--- src/rtl/mccpu_ctrl.sv ---
// Multi-cycle MIPS-subset control FSM: FETCH/DCD/EXE/MEM/WB, outputs decoded from state, Op, Funct, Zero.
// j/jal 2 cycles, beq 3, sw and ALU ops 4, lw 5; no backpressure, every state advances each clk.
module mccpu_ctrl #(
  parameter int STATE_W = 3
) (
  input  logic               clk,
  input  logic               rstn,
  input  logic [5:0]         Op,
  input  logic [5:0]         Funct,
  input  logic               Zero,
  output logic               PCWr,
  output logic               IRWr,
  output logic               RFWr,
  output logic               DMWr,
  output logic               ALUSrcA,
  output logic [1:0]         ALUSrcB,
  output logic [3:0]         ALUOp,
  output logic [1:0]         NPCOp,
  output logic [1:0]         GPRSel,
  output logic [1:0]         WDSel,
  output logic [STATE_W-1:0] State
);

  localparam logic [3:0] ALU_NOP  = 4'd0;
  localparam logic [3:0] ALU_ADD  = 4'd1;
  localparam logic [3:0] ALU_SUB  = 4'd2;
  localparam logic [3:0] ALU_AND  = 4'd3;
  localparam logic [3:0] ALU_OR   = 4'd4;
  localparam logic [3:0] ALU_NOR  = 4'd5;
  localparam logic [3:0] ALU_SLT  = 4'd6;
  localparam logic [3:0] ALU_SLTU = 4'd7;
  localparam logic [3:0] ALU_SLL  = 4'd8;
  localparam logic [3:0] ALU_SRL  = 4'd9;
  localparam logic [3:0] ALU_LUI  = 4'd10;

  localparam logic [5:0] OP_RTYPE = 6'b000000;
  localparam logic [5:0] OP_ADDI  = 6'b001000;
  localparam logic [5:0] OP_ANDI  = 6'b001100;
  localparam logic [5:0] OP_ORI   = 6'b001101;
  localparam logic [5:0] OP_SLTI  = 6'b001010;
  localparam logic [5:0] OP_LUI   = 6'b001111;
  localparam logic [5:0] OP_LW    = 6'b100011;
  localparam logic [5:0] OP_SW    = 6'b101011;
  localparam logic [5:0] OP_BEQ   = 6'b000100;
  localparam logic [5:0] OP_J     = 6'b000010;
  localparam logic [5:0] OP_JAL   = 6'b000011;

  localparam logic [5:0] F_ADD  = 6'b100000;
  localparam logic [5:0] F_SUB  = 6'b100010;
  localparam logic [5:0] F_AND  = 6'b100100;
  localparam logic [5:0] F_OR   = 6'b100101;
  localparam logic [5:0] F_NOR  = 6'b100111;
  localparam logic [5:0] F_SLT  = 6'b101010;
  localparam logic [5:0] F_SLTU = 6'b101011;
  localparam logic [5:0] F_SLL  = 6'b000000;
  localparam logic [5:0] F_SRL  = 6'b000010;

  typedef enum logic [STATE_W-1:0] {
    S_FETCH = STATE_W'(0),
    S_DCD   = STATE_W'(1),
    S_EXE   = STATE_W'(2),
    S_MEM   = STATE_W'(3),
    S_WB    = STATE_W'(4)
  } state_t;

  state_t     r_state;
  state_t     w_next;
  logic       w_rtype, w_lw, w_sw, w_beq, w_j, w_jal;
  logic       w_op_ok, w_fn_ok, w_shift, w_srcb_sext, w_srcb_zext;
  logic [3:0] w_alu;

  assign w_rtype = (Op == OP_RTYPE);
  assign w_lw    = (Op == OP_LW);
  assign w_sw    = (Op == OP_SW);
  assign w_beq   = (Op == OP_BEQ);
  assign w_j     = (Op == OP_J);
  assign w_jal   = (Op == OP_JAL);

  // Instruction decode, independent of state; only consumed in EXE/DCD.
  always_comb begin
    w_alu       = ALU_NOP;
    w_op_ok     = 1'b1;
    w_fn_ok     = 1'b0;
    w_shift     = 1'b0;
    w_srcb_sext = 1'b0;
    w_srcb_zext = 1'b0;
    if (w_rtype) begin
      w_fn_ok = 1'b1;
      case (Funct)
        F_ADD:   w_alu = ALU_ADD;
        F_SUB:   w_alu = ALU_SUB;
        F_AND:   w_alu = ALU_AND;
        F_OR:    w_alu = ALU_OR;
        F_NOR:   w_alu = ALU_NOR;
        F_SLT:   w_alu = ALU_SLT;
        F_SLTU:  w_alu = ALU_SLTU;
        F_SLL:   begin w_alu = ALU_SLL; w_shift = 1'b1; end
        F_SRL:   begin w_alu = ALU_SRL; w_shift = 1'b1; end
        default: w_fn_ok = 1'b0;
      endcase
    end else begin
      case (Op)
        OP_ADDI, OP_LW, OP_SW: begin w_alu = ALU_ADD; w_srcb_sext = 1'b1; end
        OP_SLTI: begin w_alu = ALU_SLT; w_srcb_sext = 1'b1; end
        OP_ANDI: begin w_alu = ALU_AND; w_srcb_zext = 1'b1; end
        OP_ORI:  begin w_alu = ALU_OR;  w_srcb_zext = 1'b1; end
        OP_LUI:  begin w_alu = ALU_LUI; w_srcb_zext = 1'b1; end
        OP_BEQ:  w_alu = ALU_SUB;
        OP_J, OP_JAL: w_alu = ALU_NOP;
        default: w_op_ok = 1'b0;
      endcase
    end
  end

  always_ff @(posedge clk or negedge rstn) begin
    if (!rstn) r_state <= S_FETCH;
    else       r_state <= w_next;
  end

  always_comb begin
    w_next  = S_FETCH;
    PCWr    = 1'b0;
    IRWr    = 1'b0;
    RFWr    = 1'b0;
    DMWr    = 1'b0;
    ALUSrcA = 1'b0;
    ALUSrcB = 2'd0;
    ALUOp   = ALU_NOP;
    NPCOp   = 2'd0;
    GPRSel  = 2'd0;
    WDSel   = 2'd0;
    case (r_state)
      S_FETCH: begin
        IRWr   = 1'b1;
        PCWr   = 1'b1;
        w_next = S_DCD;
      end
      S_DCD: begin
        if (w_j || w_jal) begin
          PCWr  = 1'b1;
          NPCOp = 2'd2;
          if (w_jal) begin
            RFWr   = 1'b1;
            GPRSel = 2'd2;
            WDSel  = 2'd2;
          end
        end else if (w_op_ok) begin
          w_next = S_EXE;
        end
      end
      S_EXE: begin
        ALUOp   = w_alu;
        ALUSrcA = w_shift;
        ALUSrcB = w_srcb_sext ? 2'd1 : (w_srcb_zext ? 2'd2 : 2'd0);
        if (w_beq) begin
          NPCOp = 2'd1;
          PCWr  = Zero;
        end else if (w_lw || w_sw) begin
          w_next = S_MEM;
        end else if (w_rtype ? w_fn_ok : w_op_ok) begin
          w_next = S_WB;
        end
      end
      S_MEM: begin
        if (w_sw)      DMWr   = 1'b1;
        else if (w_lw) w_next = S_WB;
      end
      S_WB: begin
        RFWr   = 1'b1;
        GPRSel = w_rtype ? 2'd0 : 2'd1;
        WDSel  = w_lw ? 2'd1 : 2'd0;
      end
      default: w_next = S_FETCH;
    endcase
    // FETCH is the reset state but must not fire its enables while held in reset.
    if (!rstn) begin
      PCWr    = 1'b0;
      IRWr    = 1'b0;
      RFWr    = 1'b0;
      DMWr    = 1'b0;
      ALUSrcA = 1'b0;
      ALUSrcB = 2'd0;
      ALUOp   = ALU_NOP;
      NPCOp   = 2'd0;
      GPRSel  = 2'd0;
      WDSel   = 2'd0;
    end
  end

  assign State = r_state;

endmodule

--- config.mk ---
export PLATFORM = ihp-sg13g2
export DESIGN_NAME = mccpu_ctrl
export DESIGN_NICKNAME = d
export VERILOG_FILES = /design/src/rtl/mccpu_ctrl.sv
export SDC_FILE = /design/constraint.sdc
export NUM_CORES = 1
export LEC_CHECK = 0
export ABC_AREA = 1
export BUFFER_PORTS_ARGS = -buffer_cell sg13g2_buf_4
export CELL_PAD_IN_SITES_DETAIL_PLACEMENT = 1
export CELL_PAD_IN_SITES_GLOBAL_PLACEMENT = 1
export CORE_AREA = 20 20 85 88
export CTS_CLUSTER_SIZE = 6
export DETAILED_ROUTE_END_ITERATION = 12
export DIE_AREA = 0 0 105 108
export PLACE_DENSITY = 0.72
export RECOVER_POWER = 25
export SKIP_LAST_GASP = 1
export SLEW_MARGIN = 40
export SYNTH_ARGS = -nofsm -noshare
export SYNTH_HDL_FRONTEND = slang
export SYNTH_SLANG_ARGS = --single-unit
--- constraint.sdc ---
create_clock -name clk -period 1 [get_ports clk]
set_clock_uncertainty 0.2 [all_clocks]
set_input_delay 0.2 -clock clk [delete_from_list [all_inputs] [get_ports clk]]
set_output_delay 0.2 -clock clk [all_outputs]
set_load 0.02 [all_outputs]
==> out/results.txt, run 1 <==
R2R Path Start = State[2]
Slew Viols, Final = 0
Post-DP HPWL = 3920 um
Crit path max fanout = 7
Crit path from = Op[4]
Commonest non-fill, non-tap cell in the layout = buf_1
Vias in the first global route = 1259
Count of final setup violators = 19
Slew @ Worst Pin = 0.150 ns
H-tree depth = 1
Clock share of power = 13.5%
I/O pin total = 35
Slew margin rel. = 94.0%
Clk sinks = 3
Most frequent cells in the layout = buf_1, nand2_1, buf_4
Total power = 0.000733 W
Yosys reg bits = 3
Synth Cell Area = 1120 um^2
Clk root buf = buf_2
WP data arrival = 0.97 ns
Pint = 0.000468 W
CTS tree = built
Layout cell share with drive strength beyond 1 = 37.7%
Max_cap viols = 0
Metal2 WL = 2970 um
Layout area overhead = 124%
Placed Area = 2120 um^2
Unrepaired setup endpoints after global routing = yes
Placer congestion estimate = 0.522
Leak Pwr = 94.2 nW
Metal4 Routed Length = 73 um
Net Switching = 0.000265 W
Antenna violations before repair = 0
Post-synthesis cell count = 126
Core area = 4160 um^2
Post-Syn Area per Cell = 8.90 um^2
Num CTS Buffers = 3
Count of buffers from port buffering = 34
Power Dens Cells = 292 nW/um^2
DR DRC count = 0
Via count = 1168
Largest net degree at the start of global routing = 8
Sw Share = 36.1%
Final Hold Fails = 0
Die Span X = 105 um
Wire per inst = 21.1 um
Failing checks = negative setup slack
Total wire length = 5050 um
First-pass GRT wire length = 7920 um
Setup CP Type = in2out
N_taps = 0
Max Fclk = 729 MHz
Syn Nets = 141
Metal3 wire length = 2010 um
Fin crit share = 137%
Final worst slack = -0.371 ns
Routed Antenna Nets = 0
Gr usage total = 6.19%
Type of origin of the critical path = input port
Total grt overflow = 0
Fin nets = 255
Starting Density = 26.9%
Combinational share of power = 56.4%
Max Root-Sink Buffers = 2
Ys Warns = 1
Worst min-delay path category = in2async
Critical Path Sink Type = output pin
Post-synthesis cell type count = 16
Detailed Route Iter0 Violations = 66
Clock Pin Slew Worst Setup and Hold Paths = 0.03 ns
Detailed Routing Iterations Pass 1 = 4
Post-synth top area cell = nand2_1
Die span in y = 108 um
Worst endpoint required time = 0.60 ns
Diode count = 0
Synth top area share = 20.7%
Clock insertion delay at the later pin of the skew report = 0.13 ns
Fill cells = 347
Number of max-fanout violations in the final report = 0
Max reg flops = 3
Sequential element share of the synthesized area = 13.1%
Cell area after layout = 2510 um^2
Via-to-Cell Ratio = 4.89
Flop pwr share = 30.1%
Synth top area cells = nand2_1, nor2_1, dfrbpq_1
Peak VDD IR = 1.56 mV
Rows = 17
Status = finished, violations left
Min Tclk post-route = 1.37 ns
Die area = 11300 um^2
-- cell families (layout without fill, tap and decap cells) --
family | Yosys count | count (layout) | share of synthesized area, %
simple gates | 91 | 91 | 67.2
buf+inv | 22 | 135 | 11.3
compound gates | 10 | 10 | 8.41
flops | 3 | 3 | 13.1
-- stage by stage --
| step | hold slack [ns] | setup TNS [ns] | cells | setup slack [ns] | util [%] |
|---|---|---|---|---|---|
| floorplan | 0.0971 | -2.09 | 126 | -0.274 | - |
| global placement | 0.232 | -5.04 | 221 | -0.321 | 51.0 |
| detailed placement | 0.248 | -5.94 | 221 | -0.379 | 51.0 |
| CTS | 0.163 | -5.72 | 235 | -0.354 | 58.0 |
| global route | 0.164 | -7.23 | 239 | -0.440 | 60.3 |
| finish | 0.163 | -5.93 | 239 | -0.371 | 60.3 |
-- what timing repair did --
action,CTS,global route
pin swaps,16,12
setup buffers,13,6
endpoints found under the setup margin,19,21
cloned,0,0
resized for setup,24,13
hold buffers,0,0
-- critical path, cell delays in order --
cell and delay (ns):
buf_4 0.06, nor2_2 0.13, nand2_1 0.10, nor2b_2 0.11, buf_2 0.11, nand2_1 0.07
a21oi_2 0.10, buf_8 0.09
-- Yosys cell counts (all sizes together) --
master and count:
inv 21, buf 1, nor2 28, dfrbpq 3, nand4 2, nand3 14, nand2 32, a21oi 7
o21ai 2, a21o 1, nor2b 4, nor3 11
-- routing by layer --
metal   up-vias  share of wire, %  track usage, %
Metal1      629                 -               -
Metal2      523                59            17.2
Metal3       16                40            8.58
Metal4        0               1.4               0
Metal5        -                 0               0
-- power by group through the flow --
stage / clock network, W / registers (W) / logic, W
2_1_floorplan: 0 / 0.000233 / 0.000134
3_3_place_gp: 0 / 0.000218 / 0.000347
3_5_place_dp: 0 / 0.000220 / 0.000359
4_1_cts: 0.000101 / 0.000220 / 0.000404
5_1_grt: 0.000113 / 0.000223 / 0.000453
6_report: 0.0000992 / 0.000221 / 0.000413
-- cell type report --
class	instances	area (um^2)	area share, %
Clock inverter	1	5.44	0.217
Clock buffer	3	27.2	1.08
Timing Repair Buffer	110	1220	48.7
Multi-Input combinational cell	101	973	38.8
Sequential cell	3	152	6.07
Inverter	21	129	5.13
-- worst paths after layout --
kind                       endpoint  slack [ns]  depth (start not counted)
max                        ALUOp[1]       -0.37                          8
min                        State[2]        0.16                          2
max reg2reg                State[2]       -0.11                          8
min reg2reg                State[0]        0.25                          4
max in group asynchronous  State[0]        0.41                          2
min in group clk           State[2]        0.21                          5
Power figures use the tool's default switching activity.
==> inputs of run 2 (changes only) <==
--- a/config.mk
+++ b/config.mk
@@ -7,9 +7,11 @@
 export LEC_CHECK = 0
 export ABC_AREA = 1
 export BUFFER_PORTS_ARGS = -buffer_cell sg13g2_buf_4
+export CAP_MARGIN = 20
 export CELL_PAD_IN_SITES_DETAIL_PLACEMENT = 1
 export CELL_PAD_IN_SITES_GLOBAL_PLACEMENT = 1
 export CORE_AREA = 20 20 85 88
+export CTS_BUF_LIST = sg13g2_buf_8 sg13g2_buf_16
 export CTS_CLUSTER_SIZE = 6
 export DETAILED_ROUTE_END_ITERATION = 12
 export DIE_AREA = 0 0 105 108
==> run 2 against run 1 <==
Against the previous run:
- the flow still finishes with violations (negative setup slack)
- critical path depth grew 5
- combinational power grew 7.7%
- utilization grew 4.8 points
- sequential share of layout area shrank 0.45 points
- setup slack lost 0.074 ns
- worst hold slack gained 0.056 ns
- register-to-register slack is essentially flat
- non-clock buffer count grew 4
- largest cell class unchanged
- largest power group unchanged
- highest routed layer is now Metal5
==> out/results.txt, run 2 (synthesis results as in run 1) <==
Fin nets = 259 (+1.6%)
N_taps = 0 (unchanged)
Placer congestion estimate = 0.522 (unchanged)
Clock Pin Slew Worst Setup and Hold Paths = 0.02 ns (about the same)
Status = finished, violations left
Layout area overhead = 142%
DR DRC count = 0 (unchanged)
R2R Path Start = State[1]
Reg-to-reg slack, setup = -0.12 ns (about the same)
Worst endpoint required time = 0.80 ns (+0.20 ns)
Wire per inst = 25.0 um (+18%)
Combinational share of power = 47.2% (-9.2 points)
Clock insertion delay at the later pin of the skew report = 0.12 ns (about the same)
Die area = 11300 um^2 (unchanged)
Total wire length = 6080 um (+20%)
Worst R2R End = State[2]
Die Span X = 105 um (unchanged)
Sw Share = 31.8% (-4.3 points)
Leak Pwr = 86.5 nW (-8.1%)
Routed Antenna Nets = 0 (unchanged)
Antenna violations before repair = 0 (unchanged)
Type of origin of the critical path = input port
H-tree depth = 1 (unchanged)
Via count = 1342 (+15%)
Rows = 17 (unchanged)
Count of final setup violators = 19 (unchanged)
Clk sinks = 3 (unchanged)
Count of buffers from port buffering = 34 (unchanged)
Max Fclk = 692 MHz (-5.1%)
Critical Path Sink Type = flip-flop
Gr usage total = 6.50% (+0.30 points)
Final worst slack = -0.445 ns (-0.0736 ns)
Post-Route Setup TNS = -6.56 ns (-0.628 ns)
Pint = 0.000642 W (+37%)
Final hold slack = 0.219 ns (+0.0556 ns)
Failing checks = negative setup slack
Largest net degree at the start of global routing = 8 (unchanged)
Layout cell share with drive strength beyond 1 = 41.6% (+3.9 points)
Setup CP Type = in2reg
CTS tree = built
Power Dens Cells = 348 nW/um^2 (+19%)
Fin crit share = 144% (+7.4 points)
Cell area after layout = 2710 um^2 (+8.0%)
Slew @ Worst Pin = 0.186 ns (+0.0359 ns)
CP most frequent cell = buf_1
Max_cap viols = 0 (unchanged)
Max Root-Sink Buffers = 2 (unchanged)
Crit path max fanout = 7 (unchanged)
Crit path cell chain = buf_16, nor2_2, buf_2, nand3_1, buf_1, buf_1, buf_1, buf_1, nand3_1, nor2_1, nand2_1, nand3_1, nand2_1
Post-place setup slack = -0.379 ns (unchanged)
Net Switching = 0.000300 W (+13%)
Die span in y = 108 um (unchanged)
CP peak stage delay = 0.13 ns (about the same)
Slew margin rel. = 92.6% (-1.4 points)
Vias in the first global route = 1257 (-0.16%)
Clk root buf = buf_8
Worst r2r path cells = 7 (-1)
Detailed Route Iter0 Violations = 84 (+27%)
WP data arrival = 1.24 ns (+0.27 ns)
Flop pwr share = 23.1% (-7.0 points)
Number of max-fanout violations in the final report = 0 (unchanged)
Starting Density = 26.9% (unchanged)
First-pass GRT wire length = 8200 um (+3.5%)
Most frequent cells in the layout = buf_1, nand2_1, buf_8
Placed Area = 2120 um^2 (unchanged)
Peak VDD IR = 1.27 mV (-18%)
Detailed Routing Iterations Pass 1 = 4 (unchanged)
Slowest CP cell = nor2_2
Worst min-delay path category = in2async
Via-to-Cell Ratio = 5.52 (+13%)
Total grt overflow = 0 (unchanged)
Final Hold Fails = 0 (unchanged)
Max reg flops = 3 (unchanged)
Slew Viols, Final = 0 (unchanged)
Num CTS Buffers = 3 (unchanged)
Post-DP HPWL = 3920 um (unchanged)
Clock share of power = 29.6% (+16 points)
Diode count = 0 (unchanged)
Unrepaired setup endpoints after global routing = yes
Commonest non-fill, non-tap cell in the layout = buf_1
Core area = 4160 um^2 (unchanged)
I/O pin total = 35 (unchanged)
Min Tclk post-route = 1.44 ns (+0.0736 ns)
[run 2: per-stage QoR]
stage	total power [W]	util, %	instances
floorplan	0.000368	-	126
global placement	0.000565	51.0	221
detailed placement	0.000578	51.0	221
CTS	0.000901	61.1	236
global route	0.000991	65.1	243
finish	0.000942	65.1	243
[run 2: worst max path at each step]
stage,slack (ns),end,start,cells after the start
2_1_floorplan,-0.27,ALUOp[3],State[1],7
3_3_place_gp,-0.32,ALUOp[1],Op[4],8
3_5_place_dp,-0.38,ALUSrcB[0],Op[4],8
4_1_cts,-0.33,ALUOp[3],State[1],8
5_1_grt,-0.51,State[2],Op[4],13
6_report,-0.44,State[2],Op[4],13
[run 2: power by group through the flow]
stage                     Combinational [W]  Sequential [W]  Clock [W]
final                              0.000445        0.000218   0.000279
after global routing               0.000479        0.000220   0.000292
after global placement             0.000347        0.000218          0
after detailed placement           0.000359        0.000220          0
after floorplan                    0.000134        0.000233          0
after CTS                          0.000403        0.000218   0.000280
[run 2: per-layer routing]
metal / wire length (um) / vias to the layer above / track usage (%)
Metal2: 3580 / 644 / 18.4
Metal3: 2230 / 51 / 8.68
Metal5: 20 / - / 0
Metal1: - / 643 / -
Metal4: 246 / 4 / 0
[run 2: cell type report]
type | count | area, um^2
clock buffers | 3 | 70.8
repair buffers | 114 | 1340
clock inverters | 1 | 5.44
flip-flops and latches | 3 | 152
multi-input cells | 101 | 1010
inverters | 21 | 129
fillers | 331 | 1460
[run 2: what timing repair did]
action	CTS	global route
endpoints found under the setup margin	19	20
gates resized for setup	38	19
pin swaps	20	13
cloned	0	0
hold buffers	0	0
setup buffers	14	8
[run 2: worst max-delay path: cells and delay by family]
kind	cells	cell delay (ns)
and+or+nand+nor	7	0.54
buffers and inverters	6	0.50
==> inputs of run 3 (changes only) <==
==> constraint.sdc (replaced) <==
create_clock -name clk -period 1.3 [get_ports clk]
set_clock_uncertainty 0.2 [all_clocks]
set_input_delay 0.26 -clock clk [delete_from_list [all_inputs] [get_ports clk]]
set_output_delay 0.26 -clock clk [all_outputs]
set_load 0.02 [all_outputs]
==> run 3 against run 2 <==
Against the previous run:
- the run still ends with negative setup slack unresolved
- clock power fell by 22%
- critical endpoint is now ALUOp[3]
- combinational power fell by 20%
- first-iteration DRC count rose by 8.3%
- via count fell by 0.60%
- register-to-register slack improved by 0.02 ns
- highest routed layer is now Metal4
- critical path depth fell by 4
==> out/results.txt, run 3 (synthesis results as in run 1) <==
Crit path max fanout = 5 (-2)
Layout cell share with drive strength beyond 1 = 43.6% (+2.1 points)
Layout area overhead = 139%
Combinational share of power = 47.9% (+0.7 points)
WP data arrival = 1.08 ns (-0.16 ns)
First-pass GRT wire length = 8510 um (+3.8%)
Max_cap viols = 0 (unchanged)
Antenna violations before repair = 0 (unchanged)
Core area = 4160 um^2 (unchanged)
Hold endpoint = State[2]
Total wire length = 6400 um (+5.3%)
Detailed Routing Iterations Pass 1 = 4 (unchanged)
Setup CP Type = in2out
Sw Share = 32.8% (+0.97 points)
Total grt overflow = 0 (unchanged)
H-tree depth = 1 (unchanged)
Die area = 11300 um^2 (unchanged)
Number of max-fanout violations in the final report = 0 (unchanged)
CP peak stage delay = 0.12 ns (about the same)
Num CTS Buffers = 3 (unchanged)
Max Fclk = 648 MHz
Min Tclk post-route = 1.54 ns
Clk sinks = 3 (unchanged)
Clk root buf = buf_8
Die Span X = 105 um (unchanged)
Area of the multi-input gates = 1030 um^2 (+1.1%)
Slew @ Worst Pin = 0.155 ns (-0.0311 ns)
Worst R2R End = State[2]
Status = finished, violations left
Power Dens Cells = 277 nW/um^2 (-20%)
Max Root-Sink Buffers = 2 (unchanged)
Worst min-delay path category = reg2reg
Final worst slack = -0.242 ns (+0.203 ns)
Max reg flops = 3 (unchanged)
Unrepaired setup endpoints after global routing = yes
R2R Path Start = State[1]
Detailed Route Iter0 Violations = 91 (+8.3%)
Worst r2r path cells = 12 (+5)
Register area = 152 um^2 (unchanged)
N_taps = 0 (unchanged)
Rows = 17 (unchanged)
Net Switching = 0.000244 W (-19%)
Largest net degree at the start of global routing = 7 (-1)
Metal4 Routed Length = 334 um (+36%)
Worst endpoint required time = 0.84 ns (+0.04 ns)
Routed Antenna Nets = 0 (unchanged)
Failing checks = negative setup slack
Critical Path Sink Type = output pin
Peak VDD IR = 1.42 mV (+11%)
Metal2 WL = 3680 um (+2.9%)
Gr usage total = 6.62% (+0.13 points)
Slew Viols, Final = 0 (unchanged)
Slowest CP cell = nor2b_2
Commonest non-fill, non-tap cell in the layout = buf_1
Reg-to-reg slack, setup = -0.10 ns (+0.02 ns)
Type of origin of the critical path = input port
Via count = 1334 (-0.60%)
Die span in y = 108 um (unchanged)
Count of final setup violators = 18 (-1)
Clock insertion delay at the later pin of the skew report = 0.12 ns (about the same)
Pint = 0.000499 W (-22%)
Fill cells = 343 (+3.6%)
Fin nets = 259 (unchanged)
I/O pin total = 35 (unchanged)
Post-DP HPWL = 3820 um (-2.5%)
Metal3 wire length = 2390 um (+6.9%)
Crit path cell chain = buf_16, nor2_2, buf_2, nand2_2, nor2b_2, inv_2, nor3_2, a21o_1, buf_4
CP bufs+invs = 4 (-2)
Post-Route Setup TNS = -2.70 ns (+3.86 ns)
Clock share of power = 29.5% (about the same)
CTS tree = built
Final hold slack = 0.225 ns (+0.00590 ns)
Uppermost layer routed = Metal4
Diode count = 0 (unchanged)
Crit path max-delay family = simple AND/OR/NAND/NOR gates
Flop pwr share = 22.6% (-0.5 points)
Post-place setup slack = -0.190 ns (+0.189 ns)
Hold depth = 3
Wire per inst = 26.3 um (+5.3%)
Count of buffers from port buffering = 34 (unchanged)
Slew margin rel. = 93.8% (+1.2 points)
Most frequent cells in the layout = buf_1, nand2_1, buf_4
Vias in the first global route = 1278 (+1.7%)
Final Hold Fails = 0 (unchanged)
Fin crit share = 119%
Clock Pin Slew Worst Setup and Hold Paths = 0.02 ns (about the same)
Hold Path Origin = State[2]
Via-to-Cell Ratio = 5.49 (-0.60%)
Placer congestion estimate = 0.506 (-3.1%)
Leak Pwr = 85.3 nW (-1.4%)
DR DRC count = 0 (unchanged)
Starting Density = 26.9% (unchanged)
[run 3: changes by cell type in the layout (fill, tap and decap cells not counted), moves of 2 or more]
| cell | delta |
|---|---|
| nand2_2 | +2 |
| buf_8 | -5 |
| inv_1 | -2 |
| inv_4 | +3 |
| nand2_1 | -2 |
| buf_2 | +2 |
| buf_4 | +3 |
[run 3: how the worst max path moves through the flow]
stage | from | to | slack [ns] | cells past startpoint
floorplan | Op[4] | ALUOp[3] | -0.09 | 6
global placement | Funct[4] | ALUOp[1] | -0.14 | 9
detailed placement | Op[4] | PCWr | -0.19 | 7
CTS | Op[5] | ALUOp[1] | -0.16 | 8
global route | Op[4] | ALUOp[3] | -0.29 | 9
finish | Op[4] | ALUOp[3] | -0.24 | 9
[run 3: area by class of cell]
class	instances	share of cell area, %
timing repair buffer	114	47.8
multi-input combinational	101	38.3
sequential	3	5.69
inverter	21	5.35
clock buffer	3	2.64
clock inverter	1	0.203
[run 3: worst reg2reg max path: stages (launching register included)]
cell      delay (ns)
dfrbpq_2        0.20
inv_4           0.04
nor3_2          0.13
inv_2           0.06
buf_1           0.07
buf_1           0.07
buf_1           0.06
buf_1           0.06
buf_1           0.06
buf_1           0.06
nor3_1          0.11
nand3_1         0.12
nand2_1         0.05
[run 3: power groups by stage]
| stage | Combinational (W) | Clock, W | Sequential, W |
|---|---|---|---|
| after floorplan | 0.0000954 | 0 | 0.000175 |
| after global placement | 0.000255 | 0 | 0.000162 |
| after detailed placement | 0.000265 | 0 | 0.000163 |
| after CTS | 0.000311 | 0.000216 | 0.000168 |
| after global routing | 0.000380 | 0.000223 | 0.000170 |
| final | 0.000356 | 0.000219 | 0.000168 |
[run 3: layer usage]
metal | vias up | global-route usage (%)
Metal1 | 639 | -
Metal2 | 644 | 18.8
Metal3 | 51 | 8.71
Metal4 | 0 | 0.167
Metal5 | - | 0
[run 3: through the flow]
stage | instance area (um^2) | total power, W | cells | utilization (%)
2_1_floorplan | 1150 | 0.000270 | 126 | -
3_3_place_gp | 2010 | 0.000417 | 212 | 48.3
3_5_place_dp | 2010 | 0.000427 | 212 | 48.3
4_1_cts | 2450 | 0.000695 | 235 | 58.8
5_1_grt | 2680 | 0.000773 | 243 | 64.3
6_report | 2680 | 0.000743 | 243 | 64.3
[run 3: timing repair]
action,in CTS,in global routing
setup endpoints to repair,17,18
gates cloned,0,0
hold buffers,0,0
hold endpoints to repair,0,0
resized for setup,43,31
setup buffers,19,12
pin swaps,20,16
